--- src/rtl/wide_mult_sequencer_pkg.sv ---
// Shared types for the sequenced wide multiplier: FSM states, step count and
// the per-step shift amount applied to each narrow partial product.
package mult_pkg;

    typedef enum logic [1:0] {IDLE, MUL, DONE} mseq_state_t;

    localparam int MSEQ_STEPS = 4;

    // Step k multiplies (aL|aH) x (bL|bH); cross terms land one half-width up.
    function automatic int shift_amt(input logic [1:0] k, input int size);
        case (k)
            2'd0:    return 0;
            2'd3:    return 2 * size;
            default: return size;
        endcase
    endfunction

endpackage

--- src/rtl/wide_mult_sequencer_tree.sv ---
// Combinational SIZE x SIZE unsigned multiplier: gated partial products summed
// through a balanced binary adder tree (heap-indexed, works for any SIZE).
module tree_multiplier #(
    parameter int SIZE = 8
) (
    input  logic [SIZE-1:0]   x,
    input  logic [SIZE-1:0]   y,
    output logic [2*SIZE-1:0] p
);

    localparam int PW    = 2 * SIZE;
    localparam int NODES = 2 * SIZE - 1;

    // Nodes 0..SIZE-2 are adders, nodes SIZE-1..2*SIZE-2 are the partial-product leaves.
    for (genvar n = 0; n < NODES; n++) begin : g_node
        logic [PW-1:0] s;
        if (n >= SIZE - 1) begin : g_leaf
            assign s = y[n-(SIZE-1)] ? ({{SIZE{1'b0}}, x} << (n - (SIZE - 1))) : '0;
        end else begin : g_sum
            assign s = g_node[2*n+1].s + g_node[2*n+2].s;
        end
    end

    assign p = g_node[0].s;

endmodule

--- src/rtl/wide_mult_sequencer.sv ---
// 2*SIZE x 2*SIZE unsigned multiply over four passes of one SIZE x SIZE tree.
// Result 4 cycles after accept; DONE holds the product until out_ready, in_ready low meanwhile.
module wide_mult_sequencer
    import mult_pkg::*;
#(
    parameter int SIZE = 8
) (
    input  logic              clk,
    input  logic              rst,
    input  logic              in_valid,
    output logic              in_ready,
    input  logic [2*SIZE-1:0] a,
    input  logic [2*SIZE-1:0] b,
    output logic              out_valid,
    input  logic              out_ready,
    output logic [4*SIZE-1:0] product,
    output logic              busy
);

    localparam int OW = 2 * SIZE;
    localparam int PW = 4 * SIZE;
    localparam logic [1:0] LAST_STEP = 2'(MSEQ_STEPS - 1);

    mseq_state_t     state_q;
    logic [1:0]      step_q;
    logic [OW-1:0]   a_q;
    logic [OW-1:0]   b_q;
    logic [PW-1:0]   acc_q;
    logic [PW-1:0]   acc_d;

    logic [SIZE-1:0] mul_x;
    logic [SIZE-1:0] mul_y;
    logic [OW-1:0]   pp;
    logic            accept;

    // step[1] picks the half of a, step[0] the half of b: 0=LL, 1=LH, 2=HL, 3=HH.
    assign mul_x = step_q[1] ? a_q[OW-1:SIZE] : a_q[SIZE-1:0];
    assign mul_y = step_q[0] ? b_q[OW-1:SIZE] : b_q[SIZE-1:0];

    tree_multiplier #(.SIZE(SIZE)) u_tree (
        .x (mul_x),
        .y (mul_y),
        .p (pp)
    );

    assign acc_d = acc_q + ({{OW{1'b0}}, pp} << shift_amt(step_q, SIZE));

    assign in_ready  = (state_q == IDLE) || ((state_q == DONE) && out_ready);
    assign accept    = in_valid && in_ready;
    assign out_valid = (state_q == DONE);
    assign busy      = (state_q != IDLE);
    assign product   = acc_q;

    always_ff @(posedge clk or posedge rst) begin
        if (rst) begin
            state_q <= IDLE;
            step_q  <= '0;
            a_q     <= '0;
            b_q     <= '0;
            acc_q   <= '0;
        end else begin
            case (state_q)
                IDLE, DONE: begin
                    // A DONE retire and a fresh accept share one edge: no IDLE bubble.
                    if (accept) begin
                        a_q     <= a;
                        b_q     <= b;
                        acc_q   <= '0;
                        step_q  <= '0;
                        state_q <= MUL;
                    end else if ((state_q == DONE) && out_ready) begin
                        state_q <= IDLE;
                    end
                end
                MUL: begin
                    acc_q  <= acc_d;
                    step_q <= step_q + 2'd1;
                    if (step_q == LAST_STEP) begin
                        state_q <= DONE;
                    end
                end
                default: begin
                    state_q <= IDLE;
                end
            endcase
        end
    end

endmodule

--- config.mk ---
export PLATFORM = asap7
export DESIGN_NAME = wide_mult_sequencer
export DESIGN_NICKNAME = d
export VERILOG_FILES = /design/src/rtl/wide_mult_sequencer_pkg.sv /design/src/rtl/wide_mult_sequencer_tree.sv /design/src/rtl/wide_mult_sequencer.sv
export SDC_FILE = /design/constraint.sdc
export NUM_CORES = 1
export LEC_CHECK = 0
export BUFFER_PORTS_ARGS = -buffer_cell BUFx2_ASAP7_75t_R
export CORE_ASPECT_RATIO = 0.8
export CORE_MARGIN = 1.2
export CORE_UTILIZATION = 50
export CORNER = BC
export CTS_CLUSTER_DIAMETER = 10
export DETAILED_ROUTE_END_ITERATION = 10
export GPL_TIMING_DRIVEN = 1
export PLACE_DENSITY = 0.76
export SETUP_SLACK_MARGIN = 5.0
export SYNTH_ARGS = -nofsm -noshare
export SYNTH_HDL_FRONTEND = slang
export SYNTH_SLANG_ARGS = --single-unit
--- constraint.sdc ---
# times in ps, capacitances in fF
create_clock -name clk -period 911 [get_ports clk]
set_clock_uncertainty 20 [all_clocks]
set_input_delay 182.2 -clock clk [delete_from_list [all_inputs] [get_ports clk]]
set_output_delay 182.2 -clock clk [all_outputs]
set_load 2 [all_outputs]
==> results.md, run 1 <==
* Synth Warn # at 1
* Crit path depth at 29
* Outcome: finished, final reports clean
* Post-CTS Setup Bufs at 0
* Critical Path AT at approximately 860 ps
* Register Area at 25.78 sq um
* Initial Utilization at between 50% and 60%
* Fin crit share at 91.68%
* Io pins at 71
* PortBufs at 70
* M3 WL at 1070 um
* Critical path startpoint category: register
* Synthesized area at 117.2 sq um
* # setup viols final at 0
* RR Endpoint: product[28]
* Fin crit period at approximately 840 ps
* Clock transition at path regs at 19 ps
* All-Layer GR Usage at about a tenth
* Crit path from: step_q[1]
* Rel. slew slack at 53.61%
* 1st-iter DRT viols at 219
* TritonCTS clock tree: built
* Synthesized flop and latch total at 68
* Via count at 8767
* Crit. End Element: register
* CTS Buf Count at 9
* Post-synthesis compound-gate area fraction at 22.56%
* Setup TNS at 0 ps
* Fillers at 1226
* Core area at 230.4 sq um
* Die area at about 310 sq um
* Largest net degree at the start of global routing at 59
* Unique masters post-synth at 45
* Clock Tree Buf Depth at 2
* Post-synth top flop: DFFASRHQNx1
* XOR/XNOR Fraction of Synth Area at 9.731%
* CP max stage delay at about 90 ps
* Most common cell after layout, fill and taps aside: INVx1
* M4 wire length at 356 um
* Residual DRC count at 0
* Worst Reg-to-Reg Cells at 29
* CP max FO at 17
* Wire length per cell at roughly 2.1 um
* Net count, final at roughly 1.1k
* Reg2reg setup slack at 76 ps
* Die width at around 20 um
* Final WL at 2443 um
* Register area share after synthesis at 22.00%
* Simple-Gate Fraction of Synth Area at a little over a quarter
* Area share of fa/ha/maj cells after synthesis at 11.21%
* Resize count post-CTS at 0
* Synth Area per Inst at 0.1237 sq um
* # rows at 50
* Final Hold Slack at around 21 ps
* Max Freq at 1197 MHz
* Worst Path Buf+Inv at 5
* Max-cap violations at 0
* WS Path Type: reg -> reg
* Cell family with most CP delay: adder cells
* Max-slew violations at 0
* Synth async-reset ratio at 100.0%
* CTS sink count at 68
* Slew of the pin with the lowest slew margin at 148.4 ps
* Share of cells above drive strength 1 at between 30% and 40%
* Crit path required time at 937 ps
* Cell mode on critical path: MAJx2
* H-tree depth at 3
* # diodes at 0
* Critical R2R Launch: step_q[1]
* HPWL Detailed at 1904 um
* Endpoints failing hold at 0
* Syn Inst Count at 947
* Drt pass-1 iters at 3
* Multi-input logic area at 82.45 sq um
* RSZ-0062 raised after global routing: false
* Chip height at 16.09 um
* CP endpoint: product[28]
* RD Place Congestion at 0.5778
* First-pass GRT wire length at 3889 um
* Critical-path top delay cell: FAx1
* Via density at 7.597
* Most frequent cells in the layout: 103 x INVx1, 83 x NOR2x1, 71 x BUFx2
* Antenna Nets Post-Route at 0
* Main combinational cell family by area after synthesis: simple AND/OR/NAND/NOR gates
* Grt ovf at 0
* Worst Hold Class: reg -> reg
* WL M2 at 952 um
* Number of global-route vias before repair at 7753
* CTS Hold Bufs at 0
* Root Driver: BUFx4
* Clock Latency Late Sink at 50 ps
* Synthesis-to-layout area growth at 7.678%
## worst register-to-register path, delay by kind of cell (launching register included)
family | cells | stage delay (ps)
flops | 1 | 65
buf+inv | 5 | 86
fa+ha+maj | 10 | 334
xor+xnor | 2 | 52
compound gates | 7 | 182
simple gates | 5 | 93
## logic make-up after synthesis
kind of cell	Yosys count
other cells	1
compound gates	232
fa+ha+maj	79
buf+inv	157
xor+xnor	71
simple gates	339
flops	68
## state kept, by name (all words and copies together) (netlist names)
signal / count
state_q: 2
step_q: 2
product: 32
a_q: 16
b_q: 16
## cell type report
class                   instances  share of cell area, %
tie cells                      68                  2.358
clock inverters                 4                 0.2774
inverters                     106                  3.721
repair buffers                 75                  4.392
well taps                     100                  2.311
clock buffers                  12                  1.156
flip-flops and latches         68                  20.43
multi-input cells             721                  65.35
## metal layers
| metal | GRT usage [%] | share of wire, % |
|---|---|---|
| M7 | 0 | 0 |
| M2 | 24.85 | 39 |
| M4 | 3.123 | 15 |
| M6 | 0 | 0 |
| M5 | 1.970 | 2.6 |
| M3 | 16.30 | 44 |
## synthesized netlist by cell type, types with 21 or more instances
cell type	count	area share, %
AND2x2	47	3.5
AND3x1	44	3.3
AO21x1	64	4.8
AOI21x1	21	2.1
BUFx2	41	2.6
DFFASRHQNx1	68	22
FAx1	38	6.6
INVx1	104	3.9
MAJx2	41	4.6
NAND2x1	67	5.0
NOR2x1	83	6.2
OA21x2	57	5.0
OAI21x1	36	3.6
OR2x2	27	2.0
OR3x1	25	1.9
XNOR2x2	58	7.9
## metrics by stage
step	cells	util, %	setup slack, ps	cell area (sq um)
after floorplan	1014	-	132.1	120.1
after global placement	1138	53.98	95.05	124.4
after detailed placement	1138	53.98	82.55	124.4
after CTS	1154	54.77	79.08	126.2
after global routing	1154	54.77	44.50	126.2
final	1154	54.77	75.75	126.2
## worst min-delay path by stage
stage,to,from,cells after the start,slack (ps)
2_1_floorplan,product[25],product[25],1,19
3_3_place_gp,product[25],product[25],1,20
3_5_place_dp,product[25],product[25],1,21
4_1_cts,product[25],product[25],1,21
5_1_grt,product[25],product[25],1,22
6_report,product[25],product[25],1,21
Power of run 1 is left out: the tool's default activity adds up to more than one toggle a clock period on the data nets, which glitch-free logic cannot reach.
==> run 2: changes to the inputs <==
--- a/config.mk
+++ b/config.mk
@@ -5,7 +5,7 @@
 export SDC_FILE = /design/constraint.sdc
 export NUM_CORES = 1
 export LEC_CHECK = 0
-export BUFFER_PORTS_ARGS = -buffer_cell BUFx2_ASAP7_75t_R
+export BUFFER_PORTS_ARGS = -buffer_cell BUFx3_ASAP7_75t_R
 export CORE_ASPECT_RATIO = 0.8
 export CORE_MARGIN = 1.2
 export CORE_UTILIZATION = 50
@@ -13,7 +13,7 @@
 export CTS_CLUSTER_DIAMETER = 10
 export DETAILED_ROUTE_END_ITERATION = 10
 export GPL_TIMING_DRIVEN = 1
-export PLACE_DENSITY = 0.76
+export PLACE_DENSITY = 0.79
 export SETUP_SLACK_MARGIN = 5.0
 export SYNTH_ARGS = -nofsm -noshare
 export SYNTH_HDL_FRONTEND = slang
==> constraint.sdc (replaced) <==
# times in ps, capacitances in fF
create_clock -name clk -period 740 [get_ports clk]
set_clock_uncertainty 20 [all_clocks]
set_input_delay 148 -clock clk [delete_from_list [all_inputs] [get_ports clk]]
set_output_delay 148 -clock clk [all_outputs]
set_load 2 [all_outputs]
==> results.md, run 2 (same netlist as run 1, synthesis figures left out) <==
* Outcome: finished with violations
* Failing checks: setup timing
* Max-cap violations at 0 (unchanged)
* Via count at 9169 (+4.6%)
* Post-route insts no fill at 1240 (+7.5%)
* Place WS at -23.17 ps (-105.7 ps)
* RR Endpoint: product[31]
* Residual DRC count at 0 (unchanged)
* WL M2 at 970 um (+1.9%)
* All-Layer GR Usage at 9.895% (+0.49 points)
* Io pins at 71 (unchanged)
* Max-slew violations at 0 (unchanged)
* Register Area at 25.78 sq um (unchanged)
* Slew of the pin with the lowest slew margin at 242.8 ps (+94.34 ps)
* Wire length per cell at 2.071 um (-2.2%)
* WS Path Type: reg -> reg
* RD Place Congestion at 0.5801 (+0.40%)
* Drt pass-1 iters at 4 (+1)
* Final Hold Slack at 22.02 ps (+0.9011 ps)
* Die area at 314.0 sq um (unchanged)
* CTS Buf Count at 9 (unchanged)
* CP max stage delay at 57 ps (-35 ps)
* Critical R2R Launch: step_q[1]
* CTS Hold Bufs at 0 (unchanged)
* Worst Path Buf+Inv at 7 (+2)
* Cell mode on critical path: FAx1
* # setup viols final at 9 (+9)
* Worst Reg-to-Reg Cells at 31 (+6.9%)
* Rel. slew slack at 24.13% (-29 points)
* Fillers at 1174 (-4.2%)
* CTS sink count at 68 (unchanged)
* Clock Tree Buf Depth at 2 (unchanged)
* Slack of the critical path at -18.25 ps (-94.00 ps)
* PortBufs at 70 (unchanged)
* Die width at 19.51 um (unchanged)
* Worst Hold Class: reg -> reg
* Crit path required time at 759 ps (-179 ps)
* HPWL Detailed at 1960 um (+3.0%)
* Post-layout util at 58.96% (+4.2 points)
* Net count, final at 1209 (+7.7%)
* Chip height at 16.09 um (unchanged)
* Most common cell after layout, fill and taps aside: BUFx3
* First-pass GRT wire length at 4068 um (+4.6%)
* Endpoints failing hold at 0 (unchanged)
* Grt ovf at 0 (unchanged)
* Crit. End Element: register
* Initial Utilization at 50.86% (unchanged)
* Hold Path Origin: product[25]
* Fin crit share at 102.5% (+11 points)
* Antenna Nets Post-Route at 0 (unchanged)
* TritonCTS clock tree: built
* Reg2reg setup slack at -18 ps (-94 ps)
* Max Freq at 1319 MHz (+10%)
* Via density at 7.394 (-2.7%)
* Synthesis-to-layout area growth at 15.92%
* Critical path startpoint category: register
* # diodes at 0 (unchanged)
* Core area at 230.4 sq um (unchanged)
* Most frequent cells in the layout: 153 x BUFx3, 100 x INVx1, 79 x NOR2x1
* Clock Latency Late Sink at 51 ps (about the same)
* CP max FO at 6 (-11)
* Worst Hold End: product[25]
* Clock transition at path regs at 22 ps (+3 ps)
* Share of cells above drive strength 1 at 41.40% (+6.3 points)
* WHS Path Cells at 1 (unchanged)
* 1st-iter DRT viols at 200 (-8.7%)
* M3 WL at 1209 um (+13%)
* Largest net degree at the start of global routing at 69 (+17%)
* Critical-path top delay cell: DFFASRHQNx1
* Max FFs per register at 32 (unchanged)
* M4 wire length at 327 um (-8.1%)
* Multi-input logic area at 83.03 sq um (+0.71%)
* Cell family with most CP delay: compound AO/OA/AOI/OAI gates
* Root Driver: BUFx4
* # rows at 50 (unchanged)
* Final WL at 2568 um (+5.1%)
* Critical Path AT at 777 ps (-85 ps)
* Number of global-route vias before repair at 8195 (+5.7%)
* RSZ-0062 raised after global routing: true
* Fin crit period at 758.2 ps (-77.00 ps)
* Dpl cells at 1195 (+5.0%)
* H-tree depth at 3 (unchanged)
[run 2: changes by cell type in the layout (fill, tap and decap cells not counted), moves of 3 or more]
cell	change
BUFx3	+148
BUFx2	-71
BUFx6f	+8
AO21x1	-7
AO21x2	+7
NOR2x1	-4
NOR2x2	+4
AND2x2	-3
AND2x4	+3
INVx1	-3
INVx2	+3
[run 2: routing by layer]
metal	up-vias	global-route usage [%]	share of wire (%)
M1	3400	-	-
M7	-	0	0
M3	648	18.71	47
M6	0	0	0.078
M4	65	3.295	13
M5	4	1.867	2.3
M2	5052	24.46	38
[run 2: stage by stage]
stage                     setup TNS (ps)  cell area [sq um]
final                             -110.2              135.8
after global routing              -273.5              135.8
after CTS                         -28.57              135.2
after detailed placement          -137.1              130.9
after global placement            -54.35              130.9
after floorplan                   -7.406              121.1
[run 2: final cells by class]
type | instances | share of cell area (%)
Multi-Input combinational cell | 721 | 61.14
Sequential cell | 68 | 18.98
Timing Repair Buffer | 161 | 10.71
Inverter | 106 | 3.489
Tie cell | 68 | 2.190
Tap cell | 100 | 2.147
Clock buffer | 9 | 0.6763
Clock inverter | 7 | 0.6656
[run 2: worst max path at each step]
stage	startpoint	to	slack (ps)	cells after the start
6_report	step_q[1]	product[31]	-18	31
5_1_grt	step_q[1]	product[28]	-34	33
4_1_cts	step_q[1]	product[31]	-7	32
3_5_place_dp	step_q[1]	product[31]	-23	33
3_3_place_gp	step_q[1]	product[31]	-14	33
2_1_floorplan	step_q[0]	product[28]	-6	32
[run 2: timing repair]
action	in CTS	in global routing
resized for setup	7	4
pin swaps	26	15
setup endpoints to repair	10	12
setup buffers	24	5
hold endpoints to repair	0	0
[run 2: worst reg2reg max path, delay by kind of cell (launching register included)]
kind	cells	stage delay, ps
AOI/OAI and AO/OA	9	211
xor gates and xnor gates	1	26
adders and majority gates	8	206
buffers and inverters	7	113
DFF	1	57
and+or+nand+nor	6	112
Power of run 2 is left out for the same reason.
